`config.mk`:
```
export PLATFORM = ihp-sg13g2
export DESIGN_NAME = gf2m_arith_unit
export DESIGN_NICKNAME = d
export VERILOG_FILES = /design/src/rtl/gf2m_pkg.sv /design/src/rtl/gf2m_mul.sv /design/src/rtl/gf2m_arith_unit.sv
export SDC_FILE = /design/constraint.sdc
export NUM_CORES = 1
export LEC_CHECK = 0
export CORE_ASPECT_RATIO = 1.75
export CORE_MARGIN = 24
export CORE_UTILIZATION = 46
export CTS_BUF_LIST = sg13g2_buf_4 sg13g2_buf_8
export CTS_CLUSTER_DIAMETER = 30
export DETAILED_ROUTE_END_ITERATION = 16
export DONT_BUFFER_PORTS = 1
export GPL_TIMING_DRIVEN = 0
export HOLD_SLACK_MARGIN = 0.12
export SLEW_MARGIN = 20
export SYNTH_ARGS = -nofsm -noshare
export SYNTH_HDL_FRONTEND = slang
export SYNTH_SLANG_ARGS = --single-unit
```
`constraint.sdc`:
```
create_clock -name clk -period 1.95 [get_ports clk]
set_input_delay 0.39 -clock clk [delete_from_list [all_inputs] [get_ports clk]]
set_output_delay 0.39 -clock clk [all_outputs]
set_load 0.03 [all_outputs]
```
`src/rtl/gf2m_pkg.sv`:
```
// gf2m_pkg: shared mode/state encodings and default field parameters
package gf2m_pkg;
  localparam int M_DEF = 8;
  localparam logic [7:0] POLY_DEF = 8'h1D;
  typedef enum logic [1:0] {
    MODE_MUL = 2'b00,
    MODE_INV = 2'b01,
    MODE_DIV = 2'b10,
    MODE_SQR = 2'b11
  } mode_e;
  typedef enum logic [1:0] {IDLE, EXP, DONE} state_e;
endpackage

```
`src/rtl/gf2m_mul.sv`:
```
// gf2m_mul: combinational GF(2^M) multiply, shift-and-add with reduction by POLY
module gf2m_mul
  import gf2m_pkg::*;
#(
  parameter int M = M_DEF,
  parameter logic [M-1:0] POLY = M'(POLY_DEF)
) (
  input  logic [M-1:0] a,
  input  logic [M-1:0] b,
  output logic [M-1:0] p
);
  logic [M-1:0] t;
  // accumulate a*x^i for each set bit of b, reducing a*x^i as it is shifted up
  always_comb begin
    p = '0;
    t = a;
    for (int i = 0; i < M; i++) begin
      p = p ^ (b[i] ? t : '0);
      t = {t[M-2:0], 1'b0} ^ (t[M-1] ? POLY : '0);
    end
  end
endmodule

```
`src/rtl/gf2m_arith_unit.sv`:
```
// gf2m_arith_unit: GF(2^M) MUL/SQR in one cycle, INV/DIV by square-and-multiply over M-1 cycles
module gf2m_arith_unit
  import gf2m_pkg::*;
#(
  parameter int M = M_DEF,
  parameter logic [M-1:0] POLY = M'(POLY_DEF)
) (
  input  logic         clk,
  input  logic         rst,
  input  logic         in_valid,
  output logic         in_ready,
  input  logic [1:0]   in_mode,
  input  logic [M-1:0] in_x,
  input  logic [M-1:0] in_y,
  output logic         out_valid,
  input  logic         out_ready,
  output logic [M-1:0] out_z,
  output logic         out_dz
);
  localparam int CW = $clog2(M);
  state_e state, nxt;
  logic [M-1:0] acc, sq, ma, mb, sa, p0, p1;
  logic [CW-1:0] cnt;
  logic dz, idle, accept, direct;
  assign idle      = state == IDLE;
  assign in_ready  = idle;
  assign out_valid = state == DONE;
  assign out_z     = acc;
  assign out_dz    = dz;
  assign accept    = idle && in_valid;
  assign direct    = in_mode == MODE_MUL || in_mode == MODE_SQR;
  // in IDLE the multipliers see the request operands, otherwise the running acc/sq
  assign ma = idle ? in_x : acc;
  assign mb = idle ? in_y : sq;
  assign sa = idle ? in_y : sq;
  gf2m_mul #(.M(M), .POLY(POLY)) u_mul_acc (.a(ma), .b(mb), .p(p0));
  gf2m_mul #(.M(M), .POLY(POLY)) u_mul_sq  (.a(sa), .b(sa), .p(p1));
  // state register
  always_ff @(posedge clk or posedge rst) begin
    if (rst) state <= IDLE;
    else state <= nxt;
  end
  // next state: direct ops finish at once, INV/DIV iterate until cnt reaches 1
  always_comb begin
    nxt = accept ? (direct ? DONE : EXP) :
          (state == EXP && cnt == CW'(1)) ? DONE :
          (state == DONE && out_ready) ? IDLE : state;
  end
  // datapath: load on acceptance, then acc*=sq, sq=sq^2 each EXP cycle giving x*y^(2^M-2)
  always_ff @(posedge clk or posedge rst) begin
    if (rst) begin
      acc <= '0;
      sq  <= '0;
      cnt <= '0;
      dz  <= 1'b0;
    end else if (accept) begin
      acc <= in_mode == MODE_MUL ? p0 : in_mode == MODE_SQR ? p1 : in_mode == MODE_INV ? M'(1) : in_x;
      sq  <= p1;
      cnt <= CW'(M - 1);
      dz  <= !direct && in_y == '0;
    end else if (state == EXP) begin
      acc <= p0;
      sq  <= p1;
      cnt <= cnt - CW'(1);
    end
  end
endmodule

```
# Word-level counts from Yosys, hierarchy flattened

Cells that the tools add are included.

Flip-flop bits (word level): 22
Bits of input ports: 22
Output and inout port bits: 11

$add $sub $neg: 1
Equal/unequal tests: 5
Muxes and demuxes: 45
Bitwise operators: 28
Reductions and logical operators: 11

Operator list:

| operator            | count |
|---|---|
| $xor 8x8->8         | 28 |
| $mux 8              | 25 |
| $mux 5              | 14 |
| $logic_not 8->1     | 1 |
| $mux 2              | 4 |
| $mux 3              | 2 |
| $eq 2x1->1 const B  | 2 |
| $eq 2x2->1 const B  | 2 |
| $logic_and 1x1->1   | 4 |
| $logic_not 2->1     | 2 |
| $eq 3x1->1 const B  | 1 |
| $reduce_bool 3->1   | 1 |
| $sub 3x1->3 const B | 1 |
| $reduce_bool 2->1   | 1 |
| $logic_not 1->1     | 1 |
| $logic_or 1x1->1    | 1 |

# Logic depth before layout (Yosys ltp)

Gate-level depths: netlist (run 1).

Word-level depth: 21
Depth in mapped cells: 14
Depth with buffers taken out: 10

# Cells and area by module

Synthesis (run 1) repeated with hierarchy kept, for this count alone.

Cell total of the unflattened synthesis: 499
Area total of the unflattened synthesis: 6668.9 µm²

By module, submodules not included:

| module          | times used | cells each | area each (µm²) |
|---|---|---|---|
| gf2m_mul        | 2          | 183        | 2131.7 |
| gf2m_arith_unit | 1          | 133        | 2405.6 |

# Worst setup path after synthesis (run 1)

No wires, ideal clock.

Kind: input-to-reg
Start: input port in_x[7]
End: register acc[4], in the netlist out_z[4]
Arrival: 1.588 ns
Data required time: 1.824 ns
Slack: 0.235 ns
Cell stages on the path: 10
Buffers on the path: 1
Cells stage by stage: buf_8 -> xnor2_1 -> xnor2_1 -> mux2_1 -> xor2_1 -> xor2_1 -> nand2_1 -> xnor2_1 -> mux2_1 -> o21ai_1

Longest elaborated chain between the ends: 14
Elaborated cells on any way between the ends: 28

RTL lines:

| what                                         | line                                         | RTL |
|---|---|---|
| from (decl)                                  | gf2m_arith_unit.sv:13                        | `input logic [M-1:0] in_x,` |
| $mux 8 (*)                                   | gf2m_arith_unit.sv:33                        | `assign ma = idle ? in_x : acc;` |
| $mux 5 (*)                                   | gf2m_mul.sv:19                               | `t = {t[M-2:0], 1'b0} ^ (t[M-1] ? POLY : '0);` |
| $xor 8x8->8 (*)                              | gf2m_mul.sv:19                               |  |
| $xor 8x8->8 (3 in series)                    | gf2m_mul.sv:19                               |  |
| $mux 5 / $xor 8x8->8 (equally long branches) | gf2m_mul.sv:19                               |  |
| $xor 8x8->8 / $mux 5 (equally long branches) | gf2m_mul.sv:19                               |  |
| $mux 8 (tied with other cells)               | gf2m_mul.sv:18                               | `p = p ^ (b[i] ? t : '0);` |
| $xor 8x8->8 (tied with other cells)          | gf2m_mul.sv:18                               |  |
| $xor 8x8->8 / $mux 8 (equally long branches) | gf2m_mul.sv:18                               |  |
| $xor 8x8->8 (*)                              | gf2m_mul.sv:18                               |  |
| $mux 8 (on tied branches)                    | gf2m_arith_unit.sv:61, gf2m_arith_unit.sv:57 |  |
| $mux 8 (*)                                   | gf2m_arith_unit.sv:56                        | `end else if (accept) begin` |
| to (signal assigned)                         | gf2m_arith_unit.sv:57                        | `acc <= in_mode == MODE_MUL ? p0 : in_mode == MODE_SQR ? p1 : in_mode == MODE_INV ? M'(1) : in_x;` |
| to (signal assigned)                         | gf2m_arith_unit.sv:62                        | `acc <= p0;` |
| to (decl)                                    | gf2m_arith_unit.sv:22                        | `logic [M-1:0] acc, sq, ma, mb, sa, p0, p1;` |

Mark *: on every way between the ends. The rest lies on a longest branch, timed or not. The select of a mux whose other input is x is not followed.
A chain may end at the register's enable or synchronous reset.

# Worst setup path in the final report (run 1)

Start: register state[1]
End: register acc[4], in the netlist out_z[4]

Longest elaborated chain between the ends: 16
Elaborated cells on any way between the ends: 68

RTL lines:

| what                                                       | line                                         | RTL |
|---|---|---|
| from (decl)                                                | gf2m_arith_unit.sv:21                        | `state_e state, nxt;` |
| from (signal assigned)                                     | gf2m_arith_unit.sv:41                        | `else state <= nxt;` |
| $logic_not 2->1                                            | gf2m_arith_unit.sv:25                        | `assign idle = state == IDLE;` |
| $mux 8                                                     | gf2m_arith_unit.sv:34, gf2m_arith_unit.sv:35 |  |
| $mux 5 / $xor 8x8->8 (equally long branches)               | gf2m_mul.sv:19                               |  |
| $xor 8x8->8 / $mux 5 (equally long branches) (2 in series) | gf2m_mul.sv:19                               |  |
| $xor 8x8->8 (2 in series)                                  | gf2m_mul.sv:19                               |  |
| $mux 5 / $xor 8x8->8 (equally long branches)               | gf2m_mul.sv:19                               |  |
| $xor 8x8->8 / $mux 5 (equally long branches)               | gf2m_mul.sv:19                               |  |
| $mux 8 (tied with other cells)                             | gf2m_mul.sv:18                               |  |
| $xor 8x8->8 (tied with other cells)                        | gf2m_mul.sv:18                               |  |
| $xor 8x8->8 / $mux 8 (equally long branches)               | gf2m_mul.sv:18                               |  |
| $xor 8x8->8                                                | gf2m_mul.sv:18                               |  |
| $mux 8 (2 in series)                                       | gf2m_arith_unit.sv:57                        |  |
| $mux 8                                                     | gf2m_arith_unit.sv:56                        |  |

Parallel ways exist; a longest one is shown, timed or not. The select of a mux whose other input is x is not followed.

==> key figures, run 1 <==
Clock network
  – Clk Latency, worst-skew pair: 140 ps
  – Clock Tree Root: buf_8
  – CTS max path bufs: 2
  – Hold buffer count at CTS: 0
  – Total CTS buffers: 5
  – # H-tree levels: 2
  – CTS tree: done
  – Clk sink count: 22
  – Clock slew at reported path FFs: 30 ps

Critical path
  – Worst Setup End Kind: flop
  – Setup CP Type: flop to flop
  – CP max-delay cell: mux2_2
  – CP peak stage delay: 220 ps
  – Maximum fanout along the worst path: 8
  – Cell Chain, Critical Path: or2_1 > buf_8 > inv_8 > buf_8 > buf_8 > mux2_2 > nand2b_1 > xnor2_1 > xnor2_1 > xnor2_1 > mux2_1 > a21o_1 > o21ai_1
  – CP Data Arrival Time: 1870 ps
  – Worst setup SP type: flop
  – Reg2reg path depth: 13
  – Worst path required time: 1960 ps

Floorplan
  – Height of the die: 202 µm
  – Die ar.: 27,300 µm²
  – Taps Inserted: 0
  – I/O Pins: 33
  – Initial Util: 0.481
  – FP Rows: 39
  – Die W: 136 µm
  – Core region area: 12,900 µm²

Drt
  – Metal3 wire length: 5860 µm
  – Vias per inst: 6.56
  – WL per Instance: 31.9 µm
  – Initial DRC count: 356
  – DR vias: 3,498
  – WL Metal2: 8790 µm
  – 1st-pass router iterations: 4
  – Metal4 wire length: 2320 µm
  – Detailed Route WL: 17,000 µm
  – Top layer in use: Metal5
  – DRC errors left: 0
  – Detail Route Antenna Nets: 0

STA
  – Tmin final: 1850 ps
  – Final number of hold-violating endpoints: 0
  – Tcrit/Tclk final: 0.949
  – Maximum clock rate: 540 MHz
  – Fin worst setup slack: 98.8 ps
  – Fin Clk Skew: 3.44 ps
  – Final setup fails: 0
  – Pins over their fanout limit: 0
  – Setup TNS Final: 0 ps
  – Slew Limit Fails: 0
  – Least-Margin Pin Slew: 358 ps
  – Slew margin rel.: 0.857

Min path
  – Hold Crit Depth: 2
  – Min-Delay Path Class: flop to flop

Synthesis
  – Syn_nets: 491
  – Post-synthesis register bit count: 22
  – Avg Cell Area, Syn: 13.2 µm²
  – Synth warn: 1
  – Post-Synthesis Cell Area: 6190 µm²
  – Distinct cells, synth: 28
  – Post-Synthesis Cells: 469
  – Post-synthesis sequential area ratio: 0.174

Final layout
  – Area Overhead vs Synth: 15.2%
  – Nets@finish: 555
  – Antenna diodes: 0
  – Final instance area: 7140 µm²
  – Most common cell after layout, fill and taps aside: xnor2_1
  – Fill cells: 739
  – Commonest cells after routing, fill and taps aside: xnor2_1 (89), nand2_1 (85), buf_1 (46)
  – Share of cells above drive strength 1: 0.152

GRT
  – Largest net degree at the start of global routing: 9
  – Total grt overflow: 0
  – Total track usage: 0.0867
  – Vias in the first global route: 3,307
  – Initial antenna violation count: 0
  – First-pass GRT wire length: 25,300 µm

Placement
  – Dpl hpwl: 13,800 µm
  – Gp weighted congestion: 0.476
  – Pre-CTS setup slack: -907 ps
  – Port bufs: 0
  – Placement Cell Area: 6410 µm²

Flow run
  – Maxcap violations: 0

Run status
  – Status: finished clean
synthesized netlist by cell type, drive strengths merged:
cell type  number  area, µm²
nand2          90        653
xnor2          89       1290
buf            44        562
mux2           39        708
xor2           38        552
o21ai          31        281
dfrbpq         22       1080
nand3          22        200
and2           15        136
inv            14       88.9
a21oi          12        114
nor2           12       87.1
a22oi           9       97.6
nand2b          8       72.6
a221oi          6       87.1
nor4            4       43.5
nor2b           3       27.2
nor3            3       27.2
or2             3       27.2
a21o            2       25.4
nand4           2       21.8
or3             1       12.7
per-layer routing:
metal / up-vias / track usage
Metal5: - / 0
Metal1: 1671 / -
Metal2: 1602 / 0.244
Metal3: 221 / 0.101
Metal4: 4 / 0.0205
final cells by class:
cell class	instances	area, µm²	share of cell area
Sequential cell	22	1090	0.152
Inverter	14	88.9	0.0125
Multi-Input combinational cell	389	4510	0.631
Clock inverter	2	10.9	0.00153
Timing Repair Buffer	60	735	0.103
Buffer	41	591	0.0829
Clock buffer	5	118	0.0165
what timing repair did:
item	in CTS	in global routing
resized for setup	50	30
setup buffers	18	14
setup endpoints to repair	18	9
pin swaps	18	32
endpoints found under the hold margin	0	0
critical path, delay by kind of cell (launching register included):
kind	cells	cell delay, ps
xor+xnor	3	390
buf+inv	4	270
flops	1	200
mux	2	440
compound gates	2	220
simple gates	2	180
cell families (layout without fill, tap and decap cells):
kind of cell / Yosys count / after routing / share of synthesized area
AOI/OAI and AO/OA: 60 / 60 / 0.0978
xor gates and xnor gates: 127 / 127 / 0.298
buffers and inverters: 58 / 122 / 0.105
DFF: 22 / 22 / 0.174
muxes: 39 / 39 / 0.114
and+or+nand+nor: 163 / 163 / 0.211
flip-flops by register name, indices dropped and copies added (netlist names):
register	cells
cnt	3
out_dz	1
out_z	8
sq	8
state	2
metrics by stage:
stage               hold slack, ps  cells  utilization
floorplan                      302    469            -
global placement               326    469        0.481
detailed placement             335    499        0.498
CTS                            345    522        0.541
global route                   377    533        0.554
finish                         348    533        0.554
worst paths after layout:
check	from	slack, ps	endpoint
max in group asynchronous	rst	1080	out_z[2]$_DFFE_PP0P_
hold / removal	cnt[2]$_DFFE_PP0P_	350	cnt[2]$_DFFE_PP0P_
min in group asynchronous	rst	560	out_z[6]$_DFFE_PP0P_
setup / recovery	state[1]$_DFFE_PP0P_	100	out_z[4]$_DFFE_PP0P_
hold reg to reg	cnt[2]$_DFFE_PP0P_	350	cnt[2]$_DFFE_PP0P_
setup reg to reg	state[1]$_DFFE_PP0P_	100	out_z[4]$_DFFE_PP0P_
Power of run 1 is left out: the tool's default activity adds up to more than one toggle a clock period on the data nets, which glitch-free logic cannot reach.
==> inputs of run 2 (changes only) <==
--- a/config.mk
+++ b/config.mk
@@ -5,15 +5,16 @@
 export SDC_FILE = /design/constraint.sdc
 export NUM_CORES = 1
 export LEC_CHECK = 0
-export CORE_ASPECT_RATIO = 1.75
+export CORE_ASPECT_RATIO = 1.1
 export CORE_MARGIN = 24
-export CORE_UTILIZATION = 46
+export CORE_UTILIZATION = 55
 export CTS_BUF_LIST = sg13g2_buf_4 sg13g2_buf_8
 export CTS_CLUSTER_DIAMETER = 30
 export DETAILED_ROUTE_END_ITERATION = 16
 export DONT_BUFFER_PORTS = 1
 export GPL_TIMING_DRIVEN = 0
 export HOLD_SLACK_MARGIN = 0.12
+export PLACE_DENSITY = 0.7
 export SLEW_MARGIN = 20
 export SYNTH_ARGS = -nofsm -noshare
 export SYNTH_HDL_FRONTEND = slang
==> run 2 against run 1 <==
  * The run now ends with setup timing unresolved
  * Non-clock buffer count is 7 higher
  * Via count up 2.0%
  * Core utilization grew 11 points
  * Register-to-register slack worse by 130 ps
  * Setup slack lost 130 ps
  * Fmax fell by 6.5%
  * Critical endpoint is now out_z[6]$_DFFE_PP0P_
==> key figures, run 2 (same netlist as run 1, synthesis figures left out) <==
Run status
  – Status: finished with violations
  – Failing checks: setup timing

Placement
  – Gp weighted congestion: 0.534
  – Port bufs: 0
  – Dpl hpwl: 12,600 µm
  – Placement Cell Area: 6400 µm²

STA
  – Slew margin rel.: 0.853
  – Setup TNS Final: -30.5 ps
  – Fin worst setup slack: -30.5 ps
  – Fin Clk Skew: 4.46 ps
  – Slew Limit Fails: 0
  – Tmin final: 1980 ps
  – Least-Margin Pin Slew: 368 ps
  – Pins over their fanout limit: 0
  – Tcrit/Tclk final: 1.02
  – Final setup fails: 1
  – Maximum clock rate: 505 MHz
  – RSZ-0062 raised after global routing: yes
  – Final number of hold-violating endpoints: 0

Clock network
  – Clk Latency, worst-skew pair: 190 ps
  – Clock slew at reported path FFs: 50 ps
  – Clock Tree Root: buf_4
  – Total CTS buffers: 5
  – Clk sink count: 22
  – # H-tree levels: 2
  – Hold buffer count at CTS: 0
  – CTS max path bufs: 2
  – CTS tree: done

Drt
  – WL per Instance: 30.7 µm
  – DR vias: 3,568
  – Vias per inst: 6.61
  – Detailed Route WL: 16,600 µm
  – 1st-pass router iterations: 4
  – Initial DRC count: 425
  – Detail Route Antenna Nets: 0
  – DRC errors left: 0

GRT
  – Total track usage: 0.0914
  – Largest net degree at the start of global routing: 9
  – Total grt overflow: 0
  – First-pass GRT wire length: 24,200 µm
  – Initial antenna violation count: 0
  – Vias in the first global route: 3,282

Final layout
  – FF+latch area: 1090 µm²
  – Most common cell after layout, fill and taps aside: xnor2_1
  – Commonest cells after routing, fill and taps aside: xnor2_1 (89), nand2_1 (87), buf_1 (60)
  – Fill cells: 570
  – Nets@finish: 562
  – Share of cells above drive strength 1: 0.133
  – Multi-input logic area: 4510 µm²
  – Final instance area: 7130 µm²
  – Area Overhead vs Synth: 15.0%
  – Antenna diodes: 0

Floorplan
  – Initial Util: 0.581
  – Height of the die: 159 µm
  – Die ar.: 23,800 µm²
  – Die W: 149 µm
  – FP Rows: 28
  – Taps Inserted: 0
  – Core region area: 10,700 µm²
  – I/O Pins: 33

Flow run
  – Maxcap violations: 0

Critical path
  – Maximum fanout along the worst path: 7
  – Worst path required time: 2030 ps
  – CP Data Arrival Time: 2060 ps
  – Worst Setup End Kind: flop
  – FF-to-FF setup slack: -30 ps
  – Worst setup SP type: flop
  – Setup CP Type: flop to flop

Min path
  – Min-Delay Path Class: flop to flop
## run 2: worst paths after layout
path,from,end,depth (start not counted)
setup reg to reg,state[0]$_DFFE_PP0P_,out_z[6]$_DFFE_PP0P_,15
hold reg to reg,cnt[0]$_DFFE_PP0P_,cnt[0]$_DFFE_PP0P_,2
min in group asynchronous,rst,out_z[7]$_DFFE_PP0P_,1
hold / removal,cnt[0]$_DFFE_PP0P_,cnt[0]$_DFFE_PP0P_,2
max in group asynchronous,rst,sq[5]$_DFFE_PP0P_,3
setup / recovery,state[0]$_DFFE_PP0P_,out_z[6]$_DFFE_PP0P_,15
## run 2: layer usage
| metal | GRT usage | wire length [µm] | vias up |
|---|---|---|---|
| Metal1 | - | - | 1679 |
| Metal2 | 0.233 | 8060 | 1643 |
| Metal3 | 0.137 | 6850 | 242 |
| Metal4 | 0.00491 | 1640 | 4 |
| Metal5 | 0 | 8 | - |
## run 2: final cells by class
cell class / count / area share
Buffer: 41 / 0.0805
Multi-Input combinational cell: 389 / 0.633
Sequential cell: 22 / 0.153
Clock inverter: 2 / 0.00153
Clock buffer: 5 / 0.0102
Inverter: 14 / 0.0125
Timing Repair Buffer: 67 / 0.110
## run 2: repair_timing
item                                    CTS  global route
hold endpoints to repair                  0             0
setup buffers                            18            20
gates resized for setup                  42            28
pin swaps                                17            27
endpoints found under the setup margin   17             8
## run 2: metrics by stage
step	worst slack [ps]	util	hold WS (ps)	std cells
floorplan	235	-	302	469
global placement	-90.6	0.581	320	469
detailed placement	-654	0.600	325	498
CTS	7.40	0.638	313	521
global route	-86.2	0.668	368	540
finish	-30.5	0.668	346	540
## run 2: worst max-delay path, cell delays in order (launching register included)
cell      delay (ps)
dfrbpq_2         200
buf_8             80
or2_1            120
buf_8            100
buf_16            80
buf_16            70
buf_16            70
buf_16            70
mux2_1           140
xor2_1           130
and2_1           120
a22oi_1           90
xnor2_1          140
a221oi_1         250
a21oi_2           70
mux2_1           120
Power of run 2 is left out for the same reason.
==> inputs of run 3 (changes only) <==
--- a/config.mk
+++ b/config.mk
@@ -15,6 +15,7 @@
 export GPL_TIMING_DRIVEN = 0
 export HOLD_SLACK_MARGIN = 0.12
 export PLACE_DENSITY = 0.7
+export SKIP_LAST_GASP = 1
 export SLEW_MARGIN = 20
 export SYNTH_ARGS = -nofsm -noshare
 export SYNTH_HDL_FRONTEND = slang
==> run 3 against run 2 <==
  * The flow still finishes with violations (setup timing)
  * Hold slack better by 4.4 ps
  * Count of clock-buffer cells in the layout unchanged
  * Via count rose by 1.1%
  * Critical path depth is the same
  * Cell count stayed put
  * First-iteration DRC count down 18%
  * Core utilization is 0.32 points lower
  * Die area unchanged
  * Critical path type unchanged
  * Largest cell class unchanged
==> key figures, run 3 (same netlist as run 1, synthesis figures left out) <==
GRT
  – Largest net degree at the start of global routing: 9
  – First-pass GRT wire length: 24,200 µm
  – Vias in the first global route: 3,282
  – Initial antenna violation count: 0
  – Total track usage: 0.0914
  – Total grt overflow: 0

STA
  – Maximum clock rate: 505 MHz
  – Slew Limit Fails: 0
  – Final hold slack: 350 ps
  – Tmin final: 1980 ps
  – Pins over their fanout limit: 0
  – Fin Clk Skew: 5.09 ps
  – Fin worst setup slack: -28.7 ps
  – Final number of hold-violating endpoints: 0
  – Final setup fails: 2
  – Tcrit/Tclk final: 1.01
  – Least-Margin Pin Slew: 367 ps
  – RSZ-0062 raised after global routing: yes
  – Slew margin rel.: 0.854

Floorplan
  – Die ar.: 23,800 µm²
  – I/O Pins: 33
  – Core region area: 10,700 µm²
  – Taps Inserted: 0
  – Initial Util: 0.581
  – Height of the die: 159 µm
  – FP Rows: 28
  – Die W: 149 µm

Clock network
  – CTS max path bufs: 2
  – Clk sink count: 22
  – Hold buffer count at CTS: 0
  – Clock Tree Root: buf_4
  – Total CTS buffers: 5
  – CTS tree: done
  – # H-tree levels: 2
  – Clock slew at reported path FFs: 50 ps
  – Clk Latency, worst-skew pair: 190 ps

Critical path
  – Most Frequent Cell on Critical Path: buf_16
  – Worst Setup End Kind: flop
  – Reg2reg path depth: 15
  – Worst setup SP type: flop
  – Levels on crit path: 15
  – Setup CP Type: flop to flop
  – CP delay by family, top: buffers and inverters
  – WP buf/inv: 6
  – Maximum fanout along the worst path: 7
  – Worst path required time: 2030 ps
  – CP peak stage delay: 260 ps
  – CP Data Arrival Time: 2060 ps
  – FF-to-FF setup slack: -30 ps
  – Cell Chain, Critical Path: buf_8 > or2_1 > buf_8 > buf_16 > buf_16 > buf_16 > buf_16 > mux2_1 > xor2_1 > and2_1 > a22oi_1 > xnor2_1 > a221oi_1 > a21oi_2 > mux2_1
  – Reg2reg end: out_z[6]$_DFFE_PP0P_
  – CP max-delay cell: a221oi_1
  – Worst r2r src: state[0]$_DFFE_PP0P_

Drt
  – Vias per inst: 6.68
  – Metal4 wire length: 1810 µm
  – Detail Route Antenna Nets: 0
  – DR vias: 3,606
  – WL per Instance: 30.6 µm
  – Detailed Route WL: 16,500 µm
  – DRC errors left: 0
  – Initial DRC count: 347
  – WL Metal2: 7820 µm
  – 1st-pass router iterations: 7
  – Metal3 wire length: 6790 µm

Final layout
  – Commonest cells after routing, fill and taps aside: xnor2_1 (89), nand2_1 (87), buf_1 (61)
  – Share of cells above drive strength 1: 0.130
  – Nets@finish: 562
  – Final instance area: 7090 µm²
  – Fill cells: 575
  – Most common cell after layout, fill and taps aside: xnor2_1
  – Area Overhead vs Synth: 14.5%
  – Antenna diodes: 0

Placement
  – Dpl hpwl: 12,600 µm
  – Port bufs: 0
  – Gp weighted congestion: 0.534
  – Placement Cell Area: 6400 µm²

Min path
  – Min-Delay Path Class: flop to flop
  – Endpoint, Worst Hold: cnt[0]$_DFFE_PP0P_
  – Hold_sp: cnt[0]$_DFFE_PP0P_
  – Hold Crit Depth: 2

Run status
  – Failing checks: setup timing
  – Status: finished with violations

Flow run
  – Maxcap violations: 0
## run 3: cell count changes in the layout (fill, tap and decap cells not counted)
| cell | change |
|---|---|
| buf_1 | +1 |
| buf_16 | -1 |
| buf_2 | -1 |
| buf_4 | +1 |
| mux2_1 | +1 |
| mux2_2 | -1 |
## run 3: metal layers
layer   GRT usage  share of wire
Metal3      0.137           0.41
Metal4    0.00491           0.11
Metal2      0.233           0.47
Metal5          0         0.0056
## run 3: how the worst max path moves through the flow
stage / from / to / slack (ps)
6_report: state[0]$_DFFE_PP0P_ / out_z[6]$_DFFE_PP0P_ / -30
5_1_grt: state[0]$_DFFE_PP0P_ / out_z[7]$_DFFE_PP0P_ / -100
4_1_cts: in_x[7] / out_z[7]$_DFFE_PP0P_ / 7
3_5_place_dp: state[0]$_DFFE_PP0P_ / out_z[2]$_DFFE_PP0P_ / -650
3_3_place_gp: in_y[1] / out_z[6]$_DFFE_PP0P_ / -90
2_1_floorplan: in_x[7] / out_z[4]$_DFFE_PP0P_ / 240
## run 3: metrics by stage
step                utilization  worst slack [ps]  setup TNS, ps  instances
floorplan                     -               235              0        469
global placement          0.581             -90.6          -90.6        469
detailed placement        0.600              -654          -6710        498
CTS                       0.638              7.40              0        521
global route              0.665              -103           -464        540
finish                    0.665             -28.7          -29.7        540
## run 3: area by class of cell
cell class	count	area [µm²]	area share
Buffer	41	573	0.0809
Multi-Input combinational cell	389	4510	0.636
Clock inverter	2	10.9	0.00154
Clock buffer	5	72.6	0.0102
Sequential cell	22	1090	0.153
Timing Repair Buffer	67	751	0.106
Inverter	14	88.9	0.0125
## run 3: worst reg2reg max path, delay by kind of cell (launching register included)
kind	cells	stage delay [ps]
buffers and inverters	6	470
xor gates and xnor gates	2	280
AOI/OAI and AO/OA	3	430
DFF	1	200
muxes	2	260
and+or+nand+nor	2	240
## run 3: what timing repair did
item	CTS	global route
resized for setup	42	24
cloned	0	0
hold endpoints to repair	0	0
setup buffers	18	20
setup endpoints to repair	17	8
pin swaps	17	25
Power of run 3 is left out for the same reason.
